$ cat config.mk
export PLATFORM = ihp-sg13g2
export DESIGN_NAME = decoder_scan_n
export DESIGN_NICKNAME = d
export VERILOG_FILES = /design/src/rtl/decoder_scan_pkg.sv /design/src/rtl/onehot_decoder.sv /design/src/rtl/decoder_scan_n.sv
export SDC_FILE = /design/constraint.sdc
export NUM_CORES = 1
export LEC_CHECK = 0
export BUFFER_PORTS_ARGS = -buffer_cell sg13g2_buf_2
export CAP_MARGIN = 30
export CORE_AREA = 20 20 83 86
export CTS_CLUSTER_SIZE = 7
export DETAILED_ROUTE_END_ITERATION = 12
export DIE_AREA = 0 0 103 106
export PLACE_DENSITY = 0.52
export SYNTH_ARGS = -nofsm -noshare
export SYNTH_HDL_FRONTEND = slang
export SYNTH_SLANG_ARGS = --single-unit
$ cat constraint.sdc
create_clock -name clk -period 1 [get_ports clk]
set_input_delay 0.05 -clock clk [delete_from_list [all_inputs] [get_ports clk]]
set_output_delay 0.05 -clock clk [all_outputs]
set_load 0.05 [all_outputs]
$ cat src/rtl/decoder_scan_pkg.sv
// Shared constants and state encoding for the scanning one-hot decoder.
package decoder_scan_pkg;

    localparam logic MODE_DIRECT = 1'b0;
    localparam logic MODE_SCAN   = 1'b1;

    typedef enum logic [1:0] {
        IDLE   = 2'd0,
        DIRECT = 2'd1,
        SCAN   = 2'd2
    } state_e;

endpackage

$ cat src/rtl/onehot_decoder.sv
// Combinational SEL_W -> 2**SEL_W decoder.
// ACTIVE_LOW inverts the result to produce one-cold outputs.
module onehot_decoder #(
    parameter int SEL_W      = 3,
    parameter int ACTIVE_LOW = 0
) (
    input  logic [SEL_W-1:0]    sel_i,
    output logic [2**SEL_W-1:0] dec_o
);

    localparam int OUT_W = 2**SEL_W;

    logic [OUT_W-1:0] onehot;

    always_comb begin
        onehot        = '0;
        onehot[sel_i] = 1'b1;
        dec_o         = (ACTIVE_LOW != 0) ? ~onehot : onehot;
    end

endmodule

$ cat src/rtl/decoder_scan_n.sv
// Registered one-hot decoder with enable, polarity select and a scan mode
// that walks every output, holding each for DWELL clocks.
module decoder_scan_n
    import decoder_scan_pkg::*;
#(
    parameter int SEL_W      = 3,
    parameter int DWELL      = 4,
    parameter int ACTIVE_LOW = 0
) (
    input  logic                 clk,
    input  logic                 rst_n,
    input  logic                 en,
    input  logic                 mode,
    input  logic [SEL_W-1:0]     sel,
    input  logic                 load,
    output logic [2**SEL_W-1:0]  D,
    output logic [SEL_W-1:0]     idx,
    output logic                 wrap
);

    localparam int OUT_W = 2**SEL_W;
    localparam int CNT_W = (DWELL > 1) ? $clog2(DWELL) : 1;

    localparam logic [CNT_W-1:0] DWELL_LAST = CNT_W'(DWELL - 1);
    localparam logic [SEL_W-1:0] IDX_LAST   = SEL_W'(OUT_W - 1);
    localparam logic [OUT_W-1:0] D_INACTIVE = (ACTIVE_LOW != 0) ? '1 : '0;

    state_e             state_q, state_d;
    logic [SEL_W-1:0]   idx_q,   idx_d;
    logic [CNT_W-1:0]   dwell_q, dwell_d;
    logic               wrap_q,  wrap_d;
    logic [OUT_W-1:0]   d_q,     d_d;
    logic [OUT_W-1:0]   dec;

    always_comb begin
        state_d = IDLE;
        if (en) begin
            state_d = (mode == MODE_SCAN) ? SCAN : DIRECT;
        end
    end

    // Entry into SCAN and an explicit load share the reload path; load wins over advance.
    always_comb begin
        idx_d   = idx_q;
        dwell_d = dwell_q;
        wrap_d  = 1'b0;
        case (state_d)
            DIRECT: begin
                idx_d   = sel;
                dwell_d = '0;
            end
            SCAN: begin
                if (state_q != SCAN || load) begin
                    idx_d   = sel;
                    dwell_d = '0;
                end else if (dwell_q == DWELL_LAST) begin
                    idx_d   = idx_q + SEL_W'(1);
                    dwell_d = '0;
                    wrap_d  = (idx_q == IDX_LAST);
                end else begin
                    dwell_d = dwell_q + CNT_W'(1);
                end
            end
            default: begin
                idx_d   = idx_q;
                dwell_d = dwell_q;
            end
        endcase
    end

    onehot_decoder #(
        .SEL_W      (SEL_W),
        .ACTIVE_LOW (ACTIVE_LOW)
    ) u_dec (
        .sel_i (idx_d),
        .dec_o (dec)
    );

    assign d_d = (state_d == IDLE) ? D_INACTIVE : dec;

    always_ff @(posedge clk or negedge rst_n) begin
        if (!rst_n) begin
            state_q <= IDLE;
            idx_q   <= '0;
            dwell_q <= '0;
            wrap_q  <= 1'b0;
            d_q     <= D_INACTIVE;
        end else begin
            state_q <= state_d;
            idx_q   <= idx_d;
            dwell_q <= dwell_d;
            wrap_q  <= wrap_d;
            d_q     <= d_d;
        end
    end

    assign D    = d_q;
    assign idx  = idx_q;
    assign wrap = wrap_q;

endmodule

# Yosys cells after proc, flatten, opt, wreduce, memory -nomap -nowiden
# Cells that the tools add are included.
word_totals:
  reg_bits: 16
  output_inout_bits: 12
  elab_cells: 32
classes:
  add_sub_neg: 2
  order_cmp: 2
  eq_ne: 5
  mux: 14
  n_reduce_logical: 4
op_table:
  columns: ["operator", "count"]
  rows:
  - ["2-bit 2-to-1 mux", 4]
  - ["8-bit 2-to-1 mux", 1]
  - ["3-bit 2-to-1 mux", 2]
  - ["3-bit one-hot mux with 2 select lines", 1]
  - ["2-bit == test (second input constant)", 2]
  - ["3-bit by 4-bit less-than comparator with 1-bit output (second input constant)", 1]
  - ["1-bit 2-to-1 mux", 4]
  - ["2-bit one-hot mux with 2 select lines", 1]
  - ["3-bit by 1-bit adder with 3-bit output (second input constant)", 1]
  - ["1-bit demux with 3-bit select", 1]
  - ["3-bit == test (second input constant)", 1]
  - ["3-bit by 1-bit >= comparator with 1-bit output (second input constant)", 1]
  - ["2-bit by 1-bit adder with 2-bit output (second input constant)", 1]
  - ["2-bit by 1-bit == test with 1-bit output (second input constant)", 1]
  - ["2-bit zero test", 1]
  - ["2-bit != test (second input constant)", 1]
  - ["2-bit nonzero test", 1]
  - ["1-bit logical AND", 1]
  - ["1-bit logical OR", 1]

# Logic depth before layout (Yosys ltp)
# Gate-level depths: netlist of run 1.
depth:
  depth_word: 9
  ltp_mapped: 6

# Hierarchy
# Synthesis of run 1 repeated with hierarchy kept, for this count alone.
hier_totals:
  cells_unflattened: 70
  area_unflattened_um2: 1284.5
by_module_without_submodules:
  columns: ["mod", "instances", "cells_each", "area_per_inst_um2", "seq_area_each_um2"]
  rows:
  - ["decoder_scan_n", 1, 58, 1182.9, 783.8]
  - ["onehot_decoder", 1, 12, 101.6, 0.0]

# Least setup slack after synthesis of run 1
# Ideal clock, no wire load.
synth_path:
  kind: "register to register"
  startpoint: "register idx_q[0], in the netlist idx[0]"
  endpoint: "register d_q[5], in the netlist D[5]"
  arrival_ps: 952
  required_ps: 859
  setup_slack_ps: -93
  stages_incl_launch_ff: 5
  n_path_buf: 0
  synth_period_minus_slack_ps: 1093
  cell_sequence: "dfrbpq_1 and4_1 nand4_1 and4_2 nor4_1"
synth_between:
  elab_chain_len: 9
  word_cells_on_any_way: 10
  classes_between: "1 x add/sub; 2 x order compare; 6 x mux; 1 x reduce/logical"
synth_lines:
  columns: ["item", "line_no", "source"]
  rows:
  - ["from (decl)", "decoder_scan_n.sv:29", "logic [SEL_W-1:0] idx_q, idx_d;"]
  - ["from (signal assigned)", "decoder_scan_n.sv:90", "idx_q <= idx_d;"]
  - ["3-bit by 1-bit adder with 3-bit output", "decoder_scan_n.sv:57", "idx_d = idx_q + SEL_W'(1);"]
  - ["3-bit 2-to-1 mux", "decoder_scan_n.sv:56", "end else if (dwell_q == DWELL_LAST) begin"]
  - ["3-bit 2-to-1 mux", "decoder_scan_n.sv:53", "if (state_q != SCAN || load) begin"]
  - ["3-bit one-hot mux with 2 select lines (*)", "decoder_scan_n.sv:47", "case (state_d)"]
  - ["3-bit by 4-bit less-than comparator with 1-bit output (not written as such) or 3-bit by 1-bit >= comparator with 1-bit output (tied branches)", "onehot_decoder.sv:17", "onehot[sel_i] = 1'b1;"]
  - ["1-bit logical AND (not written as such)", "onehot_decoder.sv:17", null]
  - ["1-bit 2-to-1 mux (not written as such)", "onehot_decoder.sv:17", null]
  - ["1-bit demux with 3-bit select (*)", "onehot_decoder.sv:17", null]
  - ["8-bit 2-to-1 mux (*)", "decoder_scan_n.sv:79", "assign d_d = (state_d == IDLE) ? D_INACTIVE : dec;"]
  - ["net d_d[5]", "decoder_scan_n.sv:32", "logic [OUT_W-1:0] d_q, d_d;"]
  - ["to (signal assigned)", "decoder_scan_n.sv:87", "d_q <= D_INACTIVE;"]
  - ["to (signal assigned)", "decoder_scan_n.sv:93", "d_q <= d_d;"]
  - ["to (decl)", "decoder_scan_n.sv:32", null]
# Mark *: on every way through the listed nets, which the timed path passes. The rest lies on a longest branch.
# A chain may end at the register's enable or synchronous reset.

# Final worst setup path of run 1
layout_path:
  startpoint: "register idx_q[1], in the netlist idx[1]"
  endpoint: "register d_q[7], in the netlist D[7]"
# Same word-level chain as after synthesis.

==> results.yml, run 1 <==
timing:
  fmaxAchievable_ghz: 1.01
  hold_viol: 0
  fin_ws_ps: 6.41
  skew_ps: 4.51
  relSlewSlack_pct: 91.9
  drv_fanout: 0
  worst_pin_slew_ps: 204
  period_share_pct: 99.4
  setup_viol: 0
  finalMaxSlewViolations: 0
  fin_crit_ps: 994
  rsz0062_at_grt: "true"
floorplan:
  row_count: 16
  fp.dieW_um: 103
  io_pins: 20
  die_area_um2: 10900
  taps: 0
  fp.dieH_um: 106
  core_um2: 3770
  initial_core_util_pct: 35.0
clock_tree:
  clockBufferDepth: 2
  clockRootBuffer: "buf_2"
  cts_tree: "done"
  clk_latency_ps: 180
  cts_buffers: 5
  worst_setup_hold_path_clk_slew_ps: 50
  clkSinkCount: 16
  cts.htree.levels: 2
grt:
  grt_util_all_layers_pct: 3.50
  grt-ovfl-total: 0
  grt_pass1_vias: 652
  grt_max_degree: 9
  grt_pass1_wl_um: 3970
  antenna_found_initial: 0
flow_run:
  cap_violations: 0
routing:
  vias_per_cell: 5.79
  route.detailed.drc: 0
  wl_metal3_um: 1120
  wl_um: 2550
  first_iter_violations: 64
  ant_nets: 0
  wl_metal4_um: 44
  vias: 637
  wl_metal2_um: 1390
  wl_per_cell_um: 23.2
  first_pass_iters: 4
worst_setup_path:
  crit_fanout: 4
  reg2reg_depth: 5
  critical_path.cell_chain: "and4_1 > nand4_1 > and4_2 > buf_2 > nor4_1"
  ff2ff_setup_slack_ps: 6
  r2r-end: "D[7]"
  arrival_ps: 1040
  worstSetupStartpointType: "flip-flop"
  rr_startpoint: "idx[1]"
  slowest_delay_ps: 220
  cp_data_required_time_ps: 1050
  endpoint_kind: "flip-flop"
  crit_slowest_cell: "dfrbpq_2"
  critPathKind: "reg2reg"
synthesis:
  syn_area_um2: 1320
  yosysMostFrequentCell: "dfrbpq_1"
  yosys_warnings: 1
  synthesis.nets: 72
  synth_top_area_share_pct: 59.4
  synthTopCellsByCount: "dfrbpq_1 (16), a21oi_1 (5), nand2_1 (5)"
  yosys.area.top_type: "dfrbpq_1"
  netlist_top_cells_area: "dfrbpq_1 (59%), a21o_1 (3.9%), a21oi_1 (3.4%)"
  syn_inst: 64
  ys_types: 23
  yosysSeqAreaShare_pct: 59.4
  ys_ff_latch: 16
  avgSynthCellArea_um2: 20.6
  ys.flop_type: "dfrbpq_1"
power:
  pwr_density_cell_nw_per_um2: 759
  p_leak_nw: 132
  irDropWorstVdd_uv: 4970
  totalPowerFinal_mw: 1.34
place:
  hpwlAfterDp_um: 1890
  gp_congestion: 0.479
  io_buffers: 19
  place_ws_ps: 9.04
layout:
  drive_gt1_share_pct: 40.0
  final_nets: 118
  n_antenna_cell: 0
  area_delta_synth_final_pct: 34.0
  fillers: 241
run_status:
  status: "finished clean"
hold_path:
  hold_path_class: "in2async"
-- registers in the layout, indices dropped and copies added, names as in the netlist --
register	flops
D	8
wrap	1
idx	3
dwell_q	2
state_q	2
-- critical path, delay by kind of cell, from the launching register on --
family                 cells  cell delay [ps]
flip-flops                 1              220
AND/OR/NAND/NOR            4              550
buffers and inverters      1              100
-- per-stage QoR --
step | TNS [ps] | std cells | cell area, um2 | hold slack (ps) | utilization [%]
3_5_place_dp | 0 | 98 | 1600 | 185 | 42.4
5_1_grt | -510 | 110 | 1770 | 38.0 | 46.8
4_1_cts | -0.711 | 106 | 1680 | 9.53 | 44.4
3_3_place_gp | -1.64 | 98 | 1600 | 182 | 42.4
2_1_floorplan | 0 | 64 | 1320 | 106 | -
6_report | 0 | 110 | 1770 | 58.9 | 46.8
-- how the worst max path moves through the flow --
stage / start / end / slack (ps)
2_1_floorplan: idx[0] / D[5] / 20
3_3_place_gp: state_q[1] / D[6] / -2
3_5_place_dp: state_q[1] / D[0] / 9
4_1_cts: state_q[1] / D[6] / -0.7
5_1_grt: state_q[1] / D[3] / -80
6_report: idx[1] / D[7] / 6
-- repair_timing --
action	4_1_cts	5_1_grt
endpoints found under the hold margin	1	1
hold buffers	1	1
setup buffers	0	4
resized for setup	2	10
pin swaps	1	7
setup endpoints to repair	5	11
-- report_power, final --
part | internal (mW) | switching (mW)
combinational | 0.0648 | 0.106
clock | 0.121 | 0.142
sequential | 0.896 | 0.0109
-- metal layers --
layer / GRT usage (%) / part of all wire (%)
Metal5: 0 / 0
Metal2: 8.92 / 55
Metal4: 0 / 1.7
Metal3: 5.56 / 44
-- logic make-up (layout without fill, tap and decap cells) --
logic type,Yosys count,after routing,synth area share [%]
and+or+nand+nor,29,29,23.8
DFF,16,16,59.4
AOI/OAI and AO/OA,12,12,9.49
buffers and inverters,3,49,2.34
xor gates and xnor gates,2,2,2.20
muxes,2,2,2.75
-- cell usage in the layout, fill, tap and decap left out, types with 3 or more instances in the layout --
cell | synthesis | final
a21oi_1 | 5 | 3
buf_1 | 0 | 19
buf_2 | 0 | 25
dfrbpq_1 | 16 | 12
dfrbpq_2 | 0 | 4
nand2_1 | 5 | 5
nand4_1 | 3 | 3
nor3_1 | 4 | 3
nor4_2 | 2 | 3
-- layout make-up --
class                      count  area, um2  share of cell area (%)
sequential                    16        791                    44.8
timing repair buffer          40        361                    20.4
clock buffer                   7       59.9                    3.39
multi-input combinational     45        539                    30.5
inverter                       2       16.3                   0.924
No activity file was read; power rests on OpenSTA's default activity.
==> run 2, diff against run 1 <==
--- a/config.mk
+++ b/config.mk
@@ -5,13 +5,13 @@
 export SDC_FILE = /design/constraint.sdc
 export NUM_CORES = 1
 export LEC_CHECK = 0
-export BUFFER_PORTS_ARGS = -buffer_cell sg13g2_buf_2
 export CAP_MARGIN = 30
 export CORE_AREA = 20 20 83 86
 export CTS_CLUSTER_SIZE = 7
 export DETAILED_ROUTE_END_ITERATION = 12
 export DIE_AREA = 0 0 103 106
-export PLACE_DENSITY = 0.52
+export DONT_BUFFER_PORTS = 1
+export PLACE_DENSITY = 0.46
 export SYNTH_ARGS = -nofsm -noshare
 export SYNTH_HDL_FRONTEND = slang
 export SYNTH_SLANG_ARGS = --single-unit
==> results.yml, run 2 (same netlist as run 1, synthesis figures left out) <==
worst_setup_path:
  crit_fanout: 5
  worstSetupStartpointType: "flip-flop"
  slowest_delay_ps: 250
  critPathTopFamily: "simple AND/OR/NAND/NOR gates"
  reg2reg_depth: 5
  endpoint_kind: "flip-flop"
  critPathKind: "reg2reg"
  arrival_ps: 1040
  crit_slowest_cell: "and4_2"
  cp_num_buf_inv: 1
  critical_path.cell_chain: "nor2b_2 > a21o_1 > and4_2 > inv_4 > nor3_2"
  cp_data_required_time_ps: 1060
  path_depth: 5
routing:
  wl_metal3_um: 1280
  wl_um: 2690
  vias: 569
  first_iter_violations: 66
  route.detailed.drc: 0
  wl_per_cell_um: 29.9
  first_pass_iters: 3
  wl_metal2_um: 1400
  vias_per_cell: 6.32
  ant_nets: 0
  topRoutingLayerUsed: "Metal4"
  wl_metal4_um: 12
timing:
  worst_pin_slew_ps: 241
  period_share_pct: 98.6
  fin_crit_ps: 986
  fmaxAchievable_ghz: 1.01
  hold_viol: 0
  rsz0062_at_grt: "true"
  drv_fanout: 0
  relSlewSlack_pct: 90.4
  skew_ps: 7.66
  setup_viol: 0
  setup-tns-final_ps: 0
  finalMaxSlewViolations: 0
  fin_ws_ps: 14.5
power:
  irDropWorstVdd_uv: 5090
  p_leak_nw: 139
  pwr_density_cell_nw_per_um2: 818
  p_int_mw: 1.08
  p_sw_mw: 0.263
  p_comb_share_pct: 9.7
  pwr-share-clk_pct: 21.0
  p_sw_share_pct: 19.6
  totalPowerFinal_mw: 1.34
  sequentialPowerShare_pct: 69.3
grt:
  antenna_found_initial: 0
  grt-ovfl-total: 0
  grt_pass1_vias: 581
  grt_max_degree: 17
  grt_pass1_wl_um: 3880
  grt_util_all_layers_pct: 3.50
place:
  io_buffers: 0
  place_ws_ps: 1.31
  placed_cells: 72
  hpwlAfterDp_um: 1800
  gp_congestion: 0.489
flow_run:
  cap_violations: 0
clock_tree:
  worst_setup_hold_path_clk_slew_ps: 60
  cts_buffers: 5
  clockBufferDepth: 2
  clkSinkCount: 16
  clockRootBuffer: "buf_2"
  cts_tree: "done"
  cts.htree.levels: 2
  clk_latency_ps: 190
layout:
  final_util_pct: 43.4
  largest_reg_flops: 8
  layout_common_cells: "buf_1 (14), dfrbpq_1 (12), buf_2 (8)"
  final_nets: 97
  n_antenna_cell: 0
  instances_no_fill: 90
  drive_gt1_share_pct: 34.4
  mostFrequentLayoutCell: "buf_1"
  area_delta_synth_final_pct: 24.1
floorplan:
  core_um2: 3770
  fp.dieW_um: 103
  initial_core_util_pct: 35.0
  taps: 0
  row_count: 16
  io_pins: 20
  fp.dieH_um: 106
  die_area_um2: 10900
run_status:
  status: "finished clean"
hold_path:
  hold-path-cell-count: 2
  hold_path_class: "in2reg"
[run 2: cell count changes in the layout (fill, tap and decap cells not counted)]
cell,previous run,this run
a21oi_1,3,2
a21oi_2,2,3
and2_1,2,3
and2_2,1,0
buf_1,19,14
buf_2,25,8
buf_4,0,1
dlygate4sd3_1,2,3
nor3_1,3,1
nor3_2,1,3
nor4_1,1,0
nor4_2,3,4
[run 2: worst paths after layout]
| check | startpoint | end | slack (ps) |
|---|---|---|---|
| max reg2reg | state_q[1] | D[2] | 10 |
| min in group asynchronous | rst_n | D[6] | 360 |
| min | en | dwell_q[1] | 40 |
| max in group asynchronous | rst_n | D[2] | 150 |
| max | state_q[1] | D[2] | 10 |
| min reg2reg | idx[2] | wrap | 350 |
[run 2: repair_timing]
item / CTS / global route
setup endpoints to repair: 1 / 17
pin swaps: 0 / 9
resized for setup: 3 / 14
endpoints found under the hold margin: 19 / 0
setup buffers: 0 / 5
hold buffers: 3 / 0
[run 2: metal layers]
metal	GRT usage, %	up-vias
Metal5	0	-
Metal4	0	0
Metal3	5.92	4
Metal2	8.41	268
Metal1	-	297
[run 2: final cells by class]
| cell class | instances | area [um2] |
|---|---|---|
| Fill cell | 238 | 2140 |
| Inverter | 2 | 16.3 |
| Sequential cell | 16 | 791 |
| Multi-Input combinational cell | 45 | 568 |
| Timing Repair Buffer | 19 | 194 |
| Clock buffer | 8 | 67.1 |
[run 2: worst reg2reg max path, delay by kind of cell, from the launching register on]
family | cells | stage delay [ps]
simple gates | 3 | 470
buf+inv | 1 | 60
flops | 1 | 180
compound gates | 1 | 130
[run 2: power groups by stage]
| stage | sequential, mW | combinational (mW) | clock (mW) |
|---|---|---|---|
| 2_1_floorplan | 0.959 | 0.0525 | 0 |
| 3_3_place_gp | 0.942 | 0.0924 | 0 |
| 3_5_place_dp | 0.941 | 0.0931 | 0 |
| 4_1_cts | 0.928 | 0.112 | 0.291 |
| 5_1_grt | 0.930 | 0.141 | 0.311 |
| 6_report | 0.928 | 0.130 | 0.280 |
[run 2: per-stage QoR]
| stage | hold slack [ps] | instance area, um2 |
|---|---|---|
| floorplan | 106 | 1320 |
| global placement | 110 | 1380 |
| detailed placement | 109 | 1380 |
| CTS | 31.0 | 1510 |
| global route | 26.4 | 1640 |
| finish | 41.9 | 1640 |
==> run 3, diff against run 2 <==
--- a/config.mk
+++ b/config.mk
@@ -5,13 +5,14 @@
 export SDC_FILE = /design/constraint.sdc
 export NUM_CORES = 1
 export LEC_CHECK = 0
+export BUFFER_PORTS_ARGS = -buffer_cell sg13g2_buf_2
 export CAP_MARGIN = 30
 export CORE_AREA = 20 20 83 86
 export CTS_CLUSTER_SIZE = 7
 export DETAILED_ROUTE_END_ITERATION = 12
 export DIE_AREA = 0 0 103 106
-export DONT_BUFFER_PORTS = 1
-export PLACE_DENSITY = 0.46
+export HOLD_SLACK_MARGIN = 0.08
+export PLACE_DENSITY = 0.52
 export SYNTH_ARGS = -nofsm -noshare
 export SYNTH_HDL_FRONTEND = slang
 export SYNTH_SLANG_ARGS = --single-unit
==> results.yml, run 3 (same netlist as run 1, synthesis figures left out) <==
floorplan:
  io_pins: 20
  core_um2: 3770
  taps: 0
  die_area_um2: 10900
  fp.dieH_um: 106
  fp.dieW_um: 103
  initial_core_util_pct: 35.0
  row_count: 16
worst_setup_path:
  endpoint_kind: "flip-flop"
  slowest_delay_ps: 220
  arrival_ps: 1040
  critPathTopFamily: "simple AND/OR/NAND/NOR gates"
  worstSetupStartpointType: "flip-flop"
  cp_num_buf_inv: 1
  cp_data_required_time_ps: 1050
  crit_fanout: 4
  critPathKind: "reg2reg"
  critical_path.cell_chain: "and4_1 > nand4_1 > and4_2 > buf_2 > nor4_1"
  crit_slowest_cell: "dfrbpq_2"
timing:
  rsz0062_at_grt: "true"
  period_share_pct: 99.1
  worst_pin_slew_ps: 208
  fin_crit_ps: 991
  drv_fanout: 0
  fmaxAchievable_ghz: 1.01
  relSlewSlack_pct: 91.7
  setup_viol: 0
  fin_ws_ps: 8.78
  finalMaxSlewViolations: 0
  whs_ps: 161
  hold_viol: 0
  skew_ps: 4.95
place:
  place_ws_ps: 9.04
  place_area_um2: 1600
  gp_congestion: 0.479
  hpwlAfterDp_um: 1890
  io_buffers: 19
clock_tree:
  cts.htree.levels: 2
  clockBufferDepth: 2
  clockRootBuffer: "buf_2"
  worst_setup_hold_path_clk_slew_ps: 50
  clkSinkCount: 16
  clk_latency_ps: 180
  cts_tree: "done"
  cts_buffers: 5
hold_path:
  hold_path_class: "in2reg"
grt:
  grt_util_metal2_pct: 9.06
  grt_util_all_layers_pct: 3.52
  grt-ovfl-total: 0
  grt_pass1_vias: 659
  grt_pass1_wl_um: 4010
  grt_util_metal3_pct: 5.53
  grt_max_degree: 9
  use_metal4_pct: 0
  busiest_layer: "Metal2"
  antenna_found_initial: 0
power:
  p_leak_nw: 132
  pwr_density_cell_nw_per_um2: 753
  irDropWorstVdd_uv: 4960
  totalPowerFinal_mw: 1.34
routing:
  vias_per_cell: 5.80
  ant_nets: 0
  route.detailed.drc: 0
  first_iter_violations: 64
  wl_um: 2530
  first_pass_iters: 4
  wl_metal3_um: 1110
  wl_per_cell_um: 22.8
  wl_metal4_um: 46
  wl_metal2_um: 1380
  vias: 644
layout:
  drive_gt1_share_pct: 39.6
  fin_area_um2: 1780
  n_antenna_cell: 0
  layout_common_cells: "buf_2 (25), buf_1 (19), dfrbpq_1 (12)"
  mostFrequentLayoutCell: "buf_2"
  final_nets: 119
  largest_reg_flops: 8
  fillers: 239
  area_delta_synth_final_pct: 35.2
flow_run:
  cap_violations: 0
run_status:
  status: "finished clean"
## run 3: per-stage QoR
step	util (%)	setup TNS (ps)	std cells
detailed placement	42.4	0	98
CTS	45.3	-0.711	108
global route	47.3	-510	111
finish	47.3	0	111
floorplan	-	0	64
global placement	42.4	-1.64	98
## run 3: cell type report
| cell class | count | area (um2) | share of cell area [%] |
|---|---|---|---|
| Inverter | 2 | 16.3 | 0.916 |
| Sequential cell | 16 | 791 | 44.4 |
| Multi-Input combinational cell | 45 | 539 | 30.2 |
| Timing Repair Buffer | 41 | 377 | 21.2 |
| Clock buffer | 7 | 59.9 | 3.36 |
## run 3: metal layers
| layer | part of all wire (%) | up-vias |
|---|---|---|
| Metal5 | 0 | - |
| Metal4 | 1.8 | 0 |
| Metal3 | 44 | 19 |
| Metal2 | 54 | 287 |
| Metal1 | - | 338 |
## run 3: what timing repair did
item,CTS,global route
pin swaps,1,7
hold endpoints to repair,5,0
setup endpoints to repair,5,11
gates resized for setup,2,10
setup buffers,0,4
hold buffers,3,0
## run 3: power by group
group	switching, mW	total, mW	internal (mW)
Sequential	0.0107	0.906	0.896
Combinational	0.107	0.174	0.0669
Clock	0.142	0.263	0.121
Total	0.259	1.34	1.08
## run 3: worst paths after layout
| kind | start | to | slack (ps) | cells after the start |
|---|---|---|---|---|
| min in group asynchronous | rst_n | D[0] | 430 | 2 |
| setup / recovery | idx[1] | D[7] | 9 | 5 |
| hold / removal | sel[1] | D[5] | 160 | 4 |
| setup reg to reg | idx[1] | D[7] | 9 | 5 |
| hold reg to reg | idx[2] | wrap | 310 | 1 |
| max in group asynchronous | rst_n | D[7] | 300 | 3 |
## run 3: worst register-to-register path, delay by kind of cell, from the launching register on
| family | cells | stage delay (ps) |
|---|---|---|
| buffers and inverters | 1 | 100 |
| flip-flops | 1 | 220 |
| AND/OR/NAND/NOR | 4 | 550 |
